===== src/rtl/vga_timing_gen.sv =====
// Parametrised raster timing generator: pixel/line counters, DELAY-stage sync/blank pipeline.
// The optional frame counter is built only when VTG_FRAME_CNT_EN is defined.
module vga_timing_gen #(
  parameter int   H_ACTIVE = 640,
  parameter int   H_FP     = 16,
  parameter int   H_SYNC   = 96,
  parameter int   H_BP     = 48,
  parameter int   V_ACTIVE = 480,
  parameter int   V_FP     = 10,
  parameter int   V_SYNC   = 2,
  parameter int   V_BP     = 33,
  parameter logic HS_POL   = 1'b0,
  parameter logic VS_POL   = 1'b0,
  parameter int   XY_W     = 10,
  parameter int   DELAY    = 1,
  parameter int   FRAME_W  = 16
) (
  input  logic               pixel_clk,
  input  logic               reset,
  output logic [XY_W-1:0]    drawX,
  output logic [XY_W-1:0]    drawY,
  output logic               hs,
  output logic               vs,
  output logic               active_nblank,
  output logic               sof,
  output logic               eol,
  output logic [FRAME_W-1:0] frame_cnt
);

  localparam int H_TOTAL = H_ACTIVE + H_FP + H_SYNC + H_BP;
  localparam int V_TOTAL = V_ACTIVE + V_FP + V_SYNC + V_BP;
  localparam int unsigned DEPTH = DELAY;

  localparam logic [XY_W-1:0] H_LAST   = XY_W'(H_TOTAL - 1);
  localparam logic [XY_W-1:0] V_LAST   = XY_W'(V_TOTAL - 1);
  localparam logic [XY_W-1:0] HS_START = XY_W'(H_ACTIVE + H_FP);
  localparam logic [XY_W-1:0] HS_END   = XY_W'(H_ACTIVE + H_FP + H_SYNC);
  localparam logic [XY_W-1:0] VS_START = XY_W'(V_ACTIVE + V_FP);
  localparam logic [XY_W-1:0] VS_END   = XY_W'(V_ACTIVE + V_FP + V_SYNC);
  localparam logic [XY_W-1:0] H_VIS    = XY_W'(H_ACTIVE);
  localparam logic [XY_W-1:0] V_VIS    = XY_W'(V_ACTIVE);

  if (DELAY < 1 || DELAY > 8) begin : g_bad_delay
    $error("vga_timing_gen: DELAY must be in 1..8");
  end
  if ((H_TOTAL - 1) >= (1 << XY_W) || (V_TOTAL - 1) >= (1 << XY_W)) begin : g_bad_xy_w
    $error("vga_timing_gen: XY_W too narrow for H_TOTAL/V_TOTAL");
  end

  logic [XY_W-1:0] hc;
  logic [XY_W-1:0] vc;
  logic            h_wrap;
  logic            v_wrap;
  logic [2:0]      dec;
  logic [2:0]      pipe [DEPTH];

  always_comb begin
    h_wrap = (hc == H_LAST);
    v_wrap = (vc == V_LAST);
  end

  always_ff @(posedge pixel_clk or posedge reset) begin
    if (reset) begin
      hc <= '0;
      vc <= '0;
    end else if (h_wrap) begin
      hc <= '0;
      vc <= v_wrap ? '0 : vc + XY_W'(1);
    end else begin
      hc <= hc + XY_W'(1);
    end
  end

  // dec = {hs_d, vs_d, de_d}; pipeline stores true-when-active, polarity applied at the output
  always_comb begin
    dec    = '0;
    dec[2] = (hc >= HS_START) && (hc < HS_END);
    dec[1] = (vc >= VS_START) && (vc < VS_END);
    dec[0] = (hc < H_VIS) && (vc < V_VIS);
  end

  always_ff @(posedge pixel_clk or posedge reset) begin
    if (reset) begin
      for (int unsigned i = 0; i < DEPTH; i++) pipe[i] <= '0;
    end else begin
      pipe[0] <= dec;
      for (int unsigned i = 1; i < DEPTH; i++) pipe[i] <= pipe[i-1];
    end
  end

  assign drawX         = hc;
  assign drawY         = vc;
  assign hs            = ~(pipe[DEPTH-1][2] ^ HS_POL);
  assign vs            = ~(pipe[DEPTH-1][1] ^ VS_POL);
  assign active_nblank = pipe[DEPTH-1][0];
  assign sof           = (hc == '0) && (vc == '0);
  assign eol           = h_wrap;

`ifdef VTG_FRAME_CNT_EN
  always_ff @(posedge pixel_clk or posedge reset) begin
    if (reset)                frame_cnt <= '0;
    else if (h_wrap && v_wrap) frame_cnt <= frame_cnt + FRAME_W'(1);
  end
`else
  assign frame_cnt = '0;
`endif

endmodule


===== config.mk =====
export PLATFORM = asap7
export DESIGN_NAME = vga_timing_gen
export DESIGN_NICKNAME = d
export VERILOG_FILES = /design/src/rtl/vga_timing_gen.sv
export SDC_FILE = /design/constraint.sdc
export NUM_CORES = 1
export LEC_CHECK = 0
export ABC_AREA = 1
export BUFFER_PORTS_ARGS = -buffer_cell BUFx4_ASAP7_75t_R
export CAP_MARGIN = 0
export CELL_PAD_IN_SITES_DETAIL_PLACEMENT = 1
export CELL_PAD_IN_SITES_GLOBAL_PLACEMENT = 1
export CORE_MARGIN = 1
export CORE_UTILIZATION = 35
export CORNER = BC
export CTS_BUF_LIST = BUFx8_ASAP7_75t_R
export CTS_CLUSTER_SIZE = 8
export DETAILED_ROUTE_END_ITERATION = 8
export PLACE_DENSITY = 0.68
export SLEW_MARGIN = 10
export SYNTH_ARGS = -nofsm -noshare
export SYNTH_HDL_FRONTEND = slang
export SYNTH_SLANG_ARGS = --single-unit

===== constraint.sdc =====
# times in ps, capacitances in fF
create_clock -name pixel_clk -period 180 [get_ports pixel_clk]
set_clock_uncertainty 20 [all_clocks]
set_input_delay 9 -clock pixel_clk [delete_from_list [all_inputs] [get_ports pixel_clk]]
set_output_delay 9 -clock pixel_clk [all_outputs]
set_load 3 [all_outputs]

==> run metrics, run 1 <==
status=finished, violations left; failing checks=negative setup slack; final hold vios=0; Worst Hold Class=in2async; Tightest Pin Transition=between 50 and 60 ps; GRT overflow=0; sequential cell area=a little under 9 sq um; I/O pin count=43; dpl ws=-0.5300 ps; final hold slack=4.753 ps; global-route wire length before repair=763 microns; Clock Sinks=23; clk slew on worst S/H paths=13 ps; detailed-route via count=around 1600; row cnt=29; Max-Cap Viols=0; WP data required=151 ps; arrival time worst endpoint=169 ps; min Tclk post-route=between 150 and 200 ps; final setup slack of the worst path=-17.51 ps; top_reg_cell synth=DFFASRHQNx1; Avg WL per Cell=1.472 microns; TritonCTS buffer count=3; library cells used by synthesis=30; Synth area leader=DFFASRHQNx1; Seq/Total Area, Yosys=0.3841; synth top area cells=DFFASRHQNx1 38%, NOR2x1 6.6%, NAND2x1 6.2%, BUFx2 5.1%, NOR2x2 5.1%; fin area=~33 sq um; Yosys reg bits=23; Detail Route Antenna Nets=0; Cell Area, Synth=22.70 sq um; share of cells above drive strength 1=0.4577; Critical Path End Type=primary output; Fillers=roughly 460; largest net degree at the start of global routing=24; n_diodes=0; Startpoint Class=register; Clock H-tree levels=1; Power Dens Cells=~8400 nW/um^2; Total GRT Usage=0.06041; Core Area=62.58 sq um; worst-skew pair later-pin latency=35 ps; Nets=263; initial core utilization=0.3628; CTS root buffer=BUFx8; Post-synth top cells=23 x DFFASRHQNx1, 23 x INVx1, 17 x NOR2x1; DPL Wire Length=367.5 microns; Post-DP Area=29.66 sq um; Longest Clk Path Bufs=2; Leakage=22.44 nW; DRT iter0 DRCs=17; Max Slew Vio Count=0; Post-Route WL=between 400 and 500 microns; vias per cell=5.075; drt pass-1 iters=3; Avg Cell Area, Syn=0.1359 sq um; M3 Track Usage GR=0.1135; vias in the first global route=about 1600; total power=275.1 uW; Final GP Congestion=0.5378; Die ar.=101.1 sq um; RSZ-0062 raised after global routing=true; Die Span Y=10.05 microns; Post-Synthesis Cells=167; Most Crowded Layer GR=M2; classification of the worst setup path=reg2out; synthesis-to-layout area growth=44.19%; Setup violations, final=9; TritonCTS clock tree=built; Synth warnings=1; relative slew slack=0.8278; grt M4 use=0.01673; Synth top area share=0.3841; DRC=0; fin crit share=1.097; async set-or-reset flop fraction in the synthesized netlist=1.000; peak supply drop=roughly 3.2 mV; CP max FO=2; Max Fclk=5.063 GHz; Port Buf Inserts=26; reg2reg path depth=8; die width=10.05 microns; multi-input combinational cell area=11.87 sq um; GR Util M2=0.1408
==> report_power, final <==
part,internal (mW),switching (mW),leakage [nW]
combinational,0.00203,0.0171,19.5
sequential,0.115,0,2.42
clock,0.0772,0.0635,0.473
==> per-stage QoR <==
stage | utilization | std cells | setup TNS [ps]
finish | 0.5231 | 318 | -57.61
global placement | 0.4739 | 296 | 0
global route | 0.5231 | 318 | -131.1
CTS | 0.5079 | 314 | -53.32
detailed placement | 0.4739 | 296 | -0.5300
floorplan | - | 204 | -8.729
==> critical path, stage by stage (launching register included) <==
cell	delay (ps)
DFFASRHQNx1	43
BUFx3	16
AND4x1	22
AND3x1	18
AND3x1	19
BUFx4f	15
==> sequential cells by signal, summed over array words and instances (netlist names) <==
register / cells
drawX: 10
drawY: 10
pipe: 3
==> cell families after synthesis <==
kind of cell	synth area share
buffers and inverters	0.1137
flip-flops	0.3841
AO/OA/AOI/OAI	0.07643
other	0.003854
XOR/XNOR	0.06487
AND/OR/NAND/NOR	0.3571
==> timing repair <==
| item | in CTS | in global routing |
|---|---|---|
| hold endpoints to repair | 23 | 0 |
| pin swaps | 7 | 11 |
| gates cloned | 0 | 0 |
| setup buffers | 12 | 4 |
| hold buffers | 2 | 0 |
| resized for setup | 9 | 14 |
| setup endpoints to repair | 4 | 15 |
==> path summary, 6_finish.rpt <==
kind,to,slack [ps],from
max,sof,-18,drawX[8]$_DFF_PP0_
min,drawY[2]$_DFFE_PP0P_,5,reset
max reg2reg,drawY[9]$_DFFE_PP0P_,-7,drawX[2]$_DFF_PP0_
min reg2reg,drawY[1]$_DFFE_PP0P_,32,drawY[1]$_DFFE_PP0P_
max in group asynchronous,drawX[5]$_DFF_PP0_,121,reset
min in group pixel_clk,drawY[1]$_DFFE_PP0P_,32,drawY[1]$_DFFE_PP0P_
==> layer usage <==
metal  part of all wire  vias up  routed length [microns]
M1                    -      635                        -
M2                 0.42      882                      195
M3                 0.46       75                      216
M4                0.075       22                       35
M5                0.045        0                       21
M6                    0        0                        0
M7                    0        -                        0
==> layout by cell type, fill, tap and decap left out <==
cell type and instances:
AND5x1 1, NAND2x1 12, AND4x1 2, INVx1 22, OR4x1 1, BUFx6f 7
NOR2x2 9, XOR2x1 2, BUFx4 24, AO21x1 4, AND2x2 4, AND2x4 3
DFFASRHQNx1 23, NOR2x1 16, BUFx2 2, TIELOx1 16, AND3x1 7, AND3x2 1
NAND3x2 3, OAI21x1 5, NOR3x2 1, OA211x2 1, BUFx4f 1, NAND3x1 3
AOI22x1 1, BUFx8 3, TIEHIx1 23, INVx4 1, NAND2x2 8, XOR2x2 7
INVx3 2, NOR3x1 1, AOI21x1 2, INVx2 4, OA21x2 3, BUFx3 35
==> cell type report <==
type | count | share of cell area
multi-input cells | 97 | 0.3626
flip-flops and latches | 23 | 0.2664
tie cells | 39 | 0.05212
well taps | 58 | 0.05167
clock buffers | 3 | 0.01604
repair buffers | 69 | 0.2076
inverters | 28 | 0.04232
clock inverters | 1 | 0.001336
Note: power is estimated with default switching activity, not from simulation.
==> run 2, diff against run 1 <==
CORE_UTILIZATION = 38   (was 35)
PLACE_DENSITY = 0.73   (was 0.68)
==> run metrics, run 2 (synthesized netlist as in run 1, its figures left out) <==
fin crit share=1.108 (+0.01076); Longest Clk Path Bufs=2 (unchanged); classification of the worst setup path=reg2out; final setup slack of the worst path=-19.45 ps (-1.936 ps); sequential cell area=8.719 sq um (unchanged); Power Dens Cells=8630 nW/um^2 (+2.7%); Startpoint Class=register; DRT iter0 DRCs=29 (+12); Post-DP Area=29.36 sq um (-0.98%); DRC=0 (unchanged); CTS root buffer=BUFx8; largest net degree at the start of global routing=24 (unchanged); multi-input combinational cell area=11.49 sq um (-3.2%); commonest non-fill, non-tap cell in the layout=BUFx3; detailed-route via count=1610 (-0.25%); R2R Path Start=drawX[2]$_DFF_PP0_; Core Util, Final=0.5475 (+0.02447); Slowest cell on crit path=DFFASRHQNx1; n_diodes=0 (unchanged); Fillers=428 (-7.4%); share of cells above drive strength 1=0.4275 (-0.03024); TritonCTS buffer count=3 (unchanged); Post-Route WL=460 microns (-1.7%); relative slew slack=0.8305 (+0.002688); Die Span Y=9.729 microns (-3.2%); clk slew on worst S/H paths=13 ps (about the same); Max-Cap Viols=0 (unchanged); vias per cell=5.177 (+2.0%); row cnt=28 (-3.4%); status=finished, violations left; Detail Route Antenna Nets=0 (unchanged); synthesis-to-layout area growth=39.82%; fin area=31.74 sq um (-3.0%); final hold vios=0 (unchanged); dpl ws=-0.7085 ps (-0.1785 ps); CP peak stage delay=45 ps (+2 ps); arrival time worst endpoint=170 ps (+2 ps); Clock H-tree levels=1 (unchanged); Max Fclk=5.014 GHz (-0.97%); setup TNS=-44.00 ps (+13.61 ps); CP most frequent cell=AND3x1; Avg WL per Cell=1.479 microns (+0.50%); Leakage=21.24 nW (-5.3%); global-route wire length before repair=748 microns (-2.0%); Most Crowded Layer GR=M2; Die ar.=94.65 sq um (-6.3%); total power=273.9 uW (-0.43%); Max Slew Vio Count=0 (unchanged); grt M4 use=0.01561 (-0.001129); peak supply drop=5.865 mV (+84%); vias in the first global route=1664 (+3.8%); Final GP Congestion=0.5483 (+2.0%); TritonCTS clock tree=built; Port Buf Inserts=26 (unchanged); CP max FO=3 (+1); drt pass-1 iters=2 (-1); GRT overflow=0 (unchanged); M3 Track Usage GR=0.1291 (+0.01568); placed insts=290 (-2.0%); CP cell instances=AND2x4 > AND3x1 > AND3x1 > AND3x1 > BUFx4f; Buf/Inv on CP=1 (-1); WP data required=151 ps (about the same); R2R Setup Slk=-7 ps (about the same); Total GRT Usage=0.06104 (+0.0006292); capture point of the worst reg-to-reg path=drawY[5]$_DFFE_PP0P_; Critical Path End Type=primary output; Nets=258 (-1.9%); Clock Sinks=23 (unchanged); Largest delay share family, worst path=simple AND/OR/NAND/NOR gates; I/O pin count=43 (unchanged); Tightest Pin Transition=54.24 ps (-0.8604 ps); most frequent cells in the layout=31 x BUFx3, 24 x BUFx4, 23 x DFFASRHQNx1, 23 x TIEHIx1, 22 x INVx1; Core Area=57.97 sq um (-7.4%); Setup violations, final=6 (-3); min Tclk post-route=199.4 ps (+1.936 ps); worst-skew pair later-pin latency=35 ps (about the same); die width=9.729 microns (-3.2%); final cell count without fillers=311 (-2.2%); failing checks=negative setup slack; initial core utilization=0.3916 (+0.02883); reg2reg path depth=7 (-1); RSZ-0062 raised after global routing=true; GR Util M2=0.1333 (-0.007485); final hold slack=4.351 ps (-0.4019 ps); Worst Hold Class=in2async; DPL Wire Length=359 microns (-2.3%)
==> run 2: worst max-delay path by stage <==
stage                                  start                    to  slack, ps  depth (start not counted)
after floorplan           drawX[0]$_DFF_PP0_  drawY[5]$_DFFE_PP0P_         -3                          5
after global placement    drawX[4]$_DFF_PP0_  drawY[7]$_DFFE_PP0P_          2                          6
after detailed placement  drawX[4]$_DFF_PP0_  drawY[7]$_DFFE_PP0P_       -0.7                          6
after CTS                 drawX[8]$_DFF_PP0_                   sof        -19                          5
after global routing      drawX[7]$_DFF_PP0_                   sof        -25                          5
final                     drawX[7]$_DFF_PP0_                   sof        -19                          5
==> run 2: what timing repair did <==
action,CTS,global route
gates resized for setup,6,6
hold buffers,2,0
pin swaps,6,4
hold endpoints to repair,23,0
endpoints found under the setup margin,5,14
setup buffers,11,3
gates cloned,0,1
==> run 2: worst register-to-register path: stages, from the launching register on <==
cell	delay, ps
DFFASRHQNx1	44
BUFx3	17
NOR2x2	12
NAND3x2	20
NOR3x2	17
BUFx6f	19
NAND2x2	10
XOR2x1	15
==> run 2: area by class of cell <==
class,instances,share of cell area
Sequential cell,23,0.2747
Multi-Input combinational cell,97,0.3620
Clock buffer,3,0.01654
Inverter,28,0.04272
Tie cell,39,0.05374
Tap cell,56,0.05145
Timing Repair Buffer,64,0.1975
Clock inverter,1,0.001378
==> run 2: layer usage <==
layer / up-vias / part of all wire / wire (microns)
M1: 628 / - / -
M2: 892 / 0.38 / 177
M3: 71 / 0.52 / 241
M4: 19 / 0.061 / 28
M5: 0 / 0.026 / 12
M6: 0 / 0 / 0
M7: - / 0 / 0
==> run 2: where the power goes <==
group / switching, mW / internal (mW)
Clock: 0.0624 / 0.0772
Sequential: 0 / 0.115
Combinational: 0.0171 / 0.00203
==> run 3, diff against run 2 <==
CORE_UTILIZATION = 39   (was 38)
PLACE_DENSITY = 0.75   (was 0.73)
SKIP_LAST_GASP = 1   (was not set)
==> run metrics, run 3 (synthesized netlist as in run 1, its figures left out) <==
status=finished, violations left; failing checks=negative setup slack; CP most frequent cell=AND3x1; Post-DP Area=29.63 sq um (+0.89%); drt pass-1 iters=2 (unchanged); n_diodes=0 (unchanged); final setup slack of the worst path=-18.59 ps (+0.8540 ps); CP cell instances=BUFx6f > AND4x1 > AND3x1 > AND3x1 > BUFx4f; Max Fclk=5.035 GHz (+0.43%); Avg WL per Cell=1.472 microns (-0.45%); final hold slack=2.222 ps (-2.129 ps); row cnt=27 (-3.6%); vias per cell=5.042 (-2.6%); WP data required=151 ps (about the same); arrival time worst endpoint=170 ps (about the same); fin crit share=1.103 (-0.004744); Core Util, Final=0.5754 (+0.02786); TritonCTS clock tree=built; peak supply drop=3.743 mV (-36%); Tightest Pin Transition=62.72 ps (+8.484 ps); Critical Path End Type=primary output; worst-skew pair later-pin latency=35 ps (about the same); detailed-route via count=1558 (-3.2%); Die ar.=92.72 sq um (-2.0%); Setup violations, final=5 (-1); Max Slew Vio Count=0 (unchanged); DPL Wire Length=368.5 microns (+2.6%); RSZ-0062 raised after global routing=true; Clock Sinks=23 (unchanged); CP peak stage delay=46 ps (about the same); Leakage=21.12 nW (-0.57%); share of cells above drive strength 1=0.4431 (+0.01569); Post-Route WL=455 microns (-1.1%); CP max FO=2 (-1); most frequent cells in the layout=33 x BUFx3, 24 x BUFx4, 23 x DFFASRHQNx1, 23 x TIEHIx1, 20 x INVx1; CTS root buffer=BUFx8; classification of the worst setup path=reg2out; die width=9.629 microns (-1.0%); clk slew on worst S/H paths=14 ps (about the same); Worst Hold Class=in2async; global-route wire length before repair=737 microns (-1.5%); GRT overflow=0 (unchanged); Core Area=55.11 sq um (-4.9%); vias in the first global route=1627 (-2.2%); final hold vios=0 (unchanged); Max-Cap Viols=0 (unchanged); largest net degree at the start of global routing=24 (unchanged); DRC=0 (unchanged); fin area=31.71 sq um (about the same); Clock H-tree levels=1 (unchanged); relative slew slack=0.8040 (-0.02651); total power=276.0 uW (+0.77%); Detail Route Antenna Nets=0 (unchanged); I/O pin count=43 (unchanged); Total GRT Usage=0.06512 (+0.004082); DRT iter0 DRCs=35 (+21%); min Tclk post-route=198.6 ps (-0.8540 ps); Port Buf Inserts=26 (unchanged); initial core utilization=0.4119 (+0.02031); TritonCTS buffer count=3 (unchanged); Final GP Congestion=0.5142 (-6.2%); Slowest cell on crit path=DFFASRHQNx1; Die Span Y=9.629 microns (-1.0%); commonest non-fill, non-tap cell in the layout=BUFx3; Startpoint Class=register; Power Dens Cells=8704 nW/um^2 (+0.86%); Nets=258 (unchanged); synthesis-to-layout area growth=39.69% (about the same); setup TNS=-60.63 ps (-16.63 ps); Longest Clk Path Bufs=2 (unchanged)
## run 3: metrics by stage
step	worst slack [ps]	cells
2_1_floorplan	-3.229	204
3_3_place_gp	4.168	293
3_5_place_dp	3.094	293
4_1_cts	-24.96	304
5_1_grt	-24.00	309
6_report	-18.59	309
## run 3: area by class of cell
cell class	count	area (sq um)
tie	39	1.706
clock buffer	3	0.5249
timing repair buffer	64	6.153
sequential	23	8.719
inverter	28	1.371
multi-input combinational	97	11.61
fill	423	23.40
clock inverter	1	0.05832
tap	54	1.575
## run 3: final timing paths
check / from / end / slack (ps) / cells after the start
min in group pixel_clk: drawX[0]$_DFF_PP0_ / drawX[0]$_DFF_PP0_ / 33 / 1
worst min-delay path: reset / drawY[3]$_DFFE_PP0P_ / 2 / 5
worst max-delay path: drawX[8]$_DFF_PP0_ / sof / -19 / 5
worst max register to register: drawX[3]$_DFF_PP0_ / drawY[5]$_DFFE_PP0P_ / -12 / 7
worst min register to register: drawX[0]$_DFF_PP0_ / drawX[0]$_DFF_PP0_ / 33 / 1
max in group asynchronous: reset / drawY[0]$_DFFE_PP0P_ / 118 / 5
## run 3: routing by layer
metal	wire [microns]	vias to the layer above	part of all wire	GRT usage
M7	0	-	0	0
M6	0	0	0	0
M5	21	0	0.046	0.02223
M4	33	27	0.073	0.02084
M3	223	75	0.49	0.1337
M2	177	830	0.39	0.1404
M1	-	626	-	-
## run 3: what timing repair did
action	CTS	global route
cloned	0	1
gates resized for setup	1	14
hold buffers	2	0
pin swaps	2	8
hold endpoints to repair	23	0
setup buffers	5	4
endpoints found under the setup margin	3	14
## run 3: worst max-delay path: cells and delay by family (launching register included)
kind                   cells  cell delay, ps
AND/OR/NAND/NOR            3              58
flip-flops                 1              46
buffers and inverters      2              30
## run 3: power by group
part           switching, mW  internal (mW)  total, mW
Clock                 0.0639         0.0776      0.142
Sequential                 0          0.115      0.115
Combinational         0.0172        0.00203     0.0193
Total                 0.0811          0.195      0.276
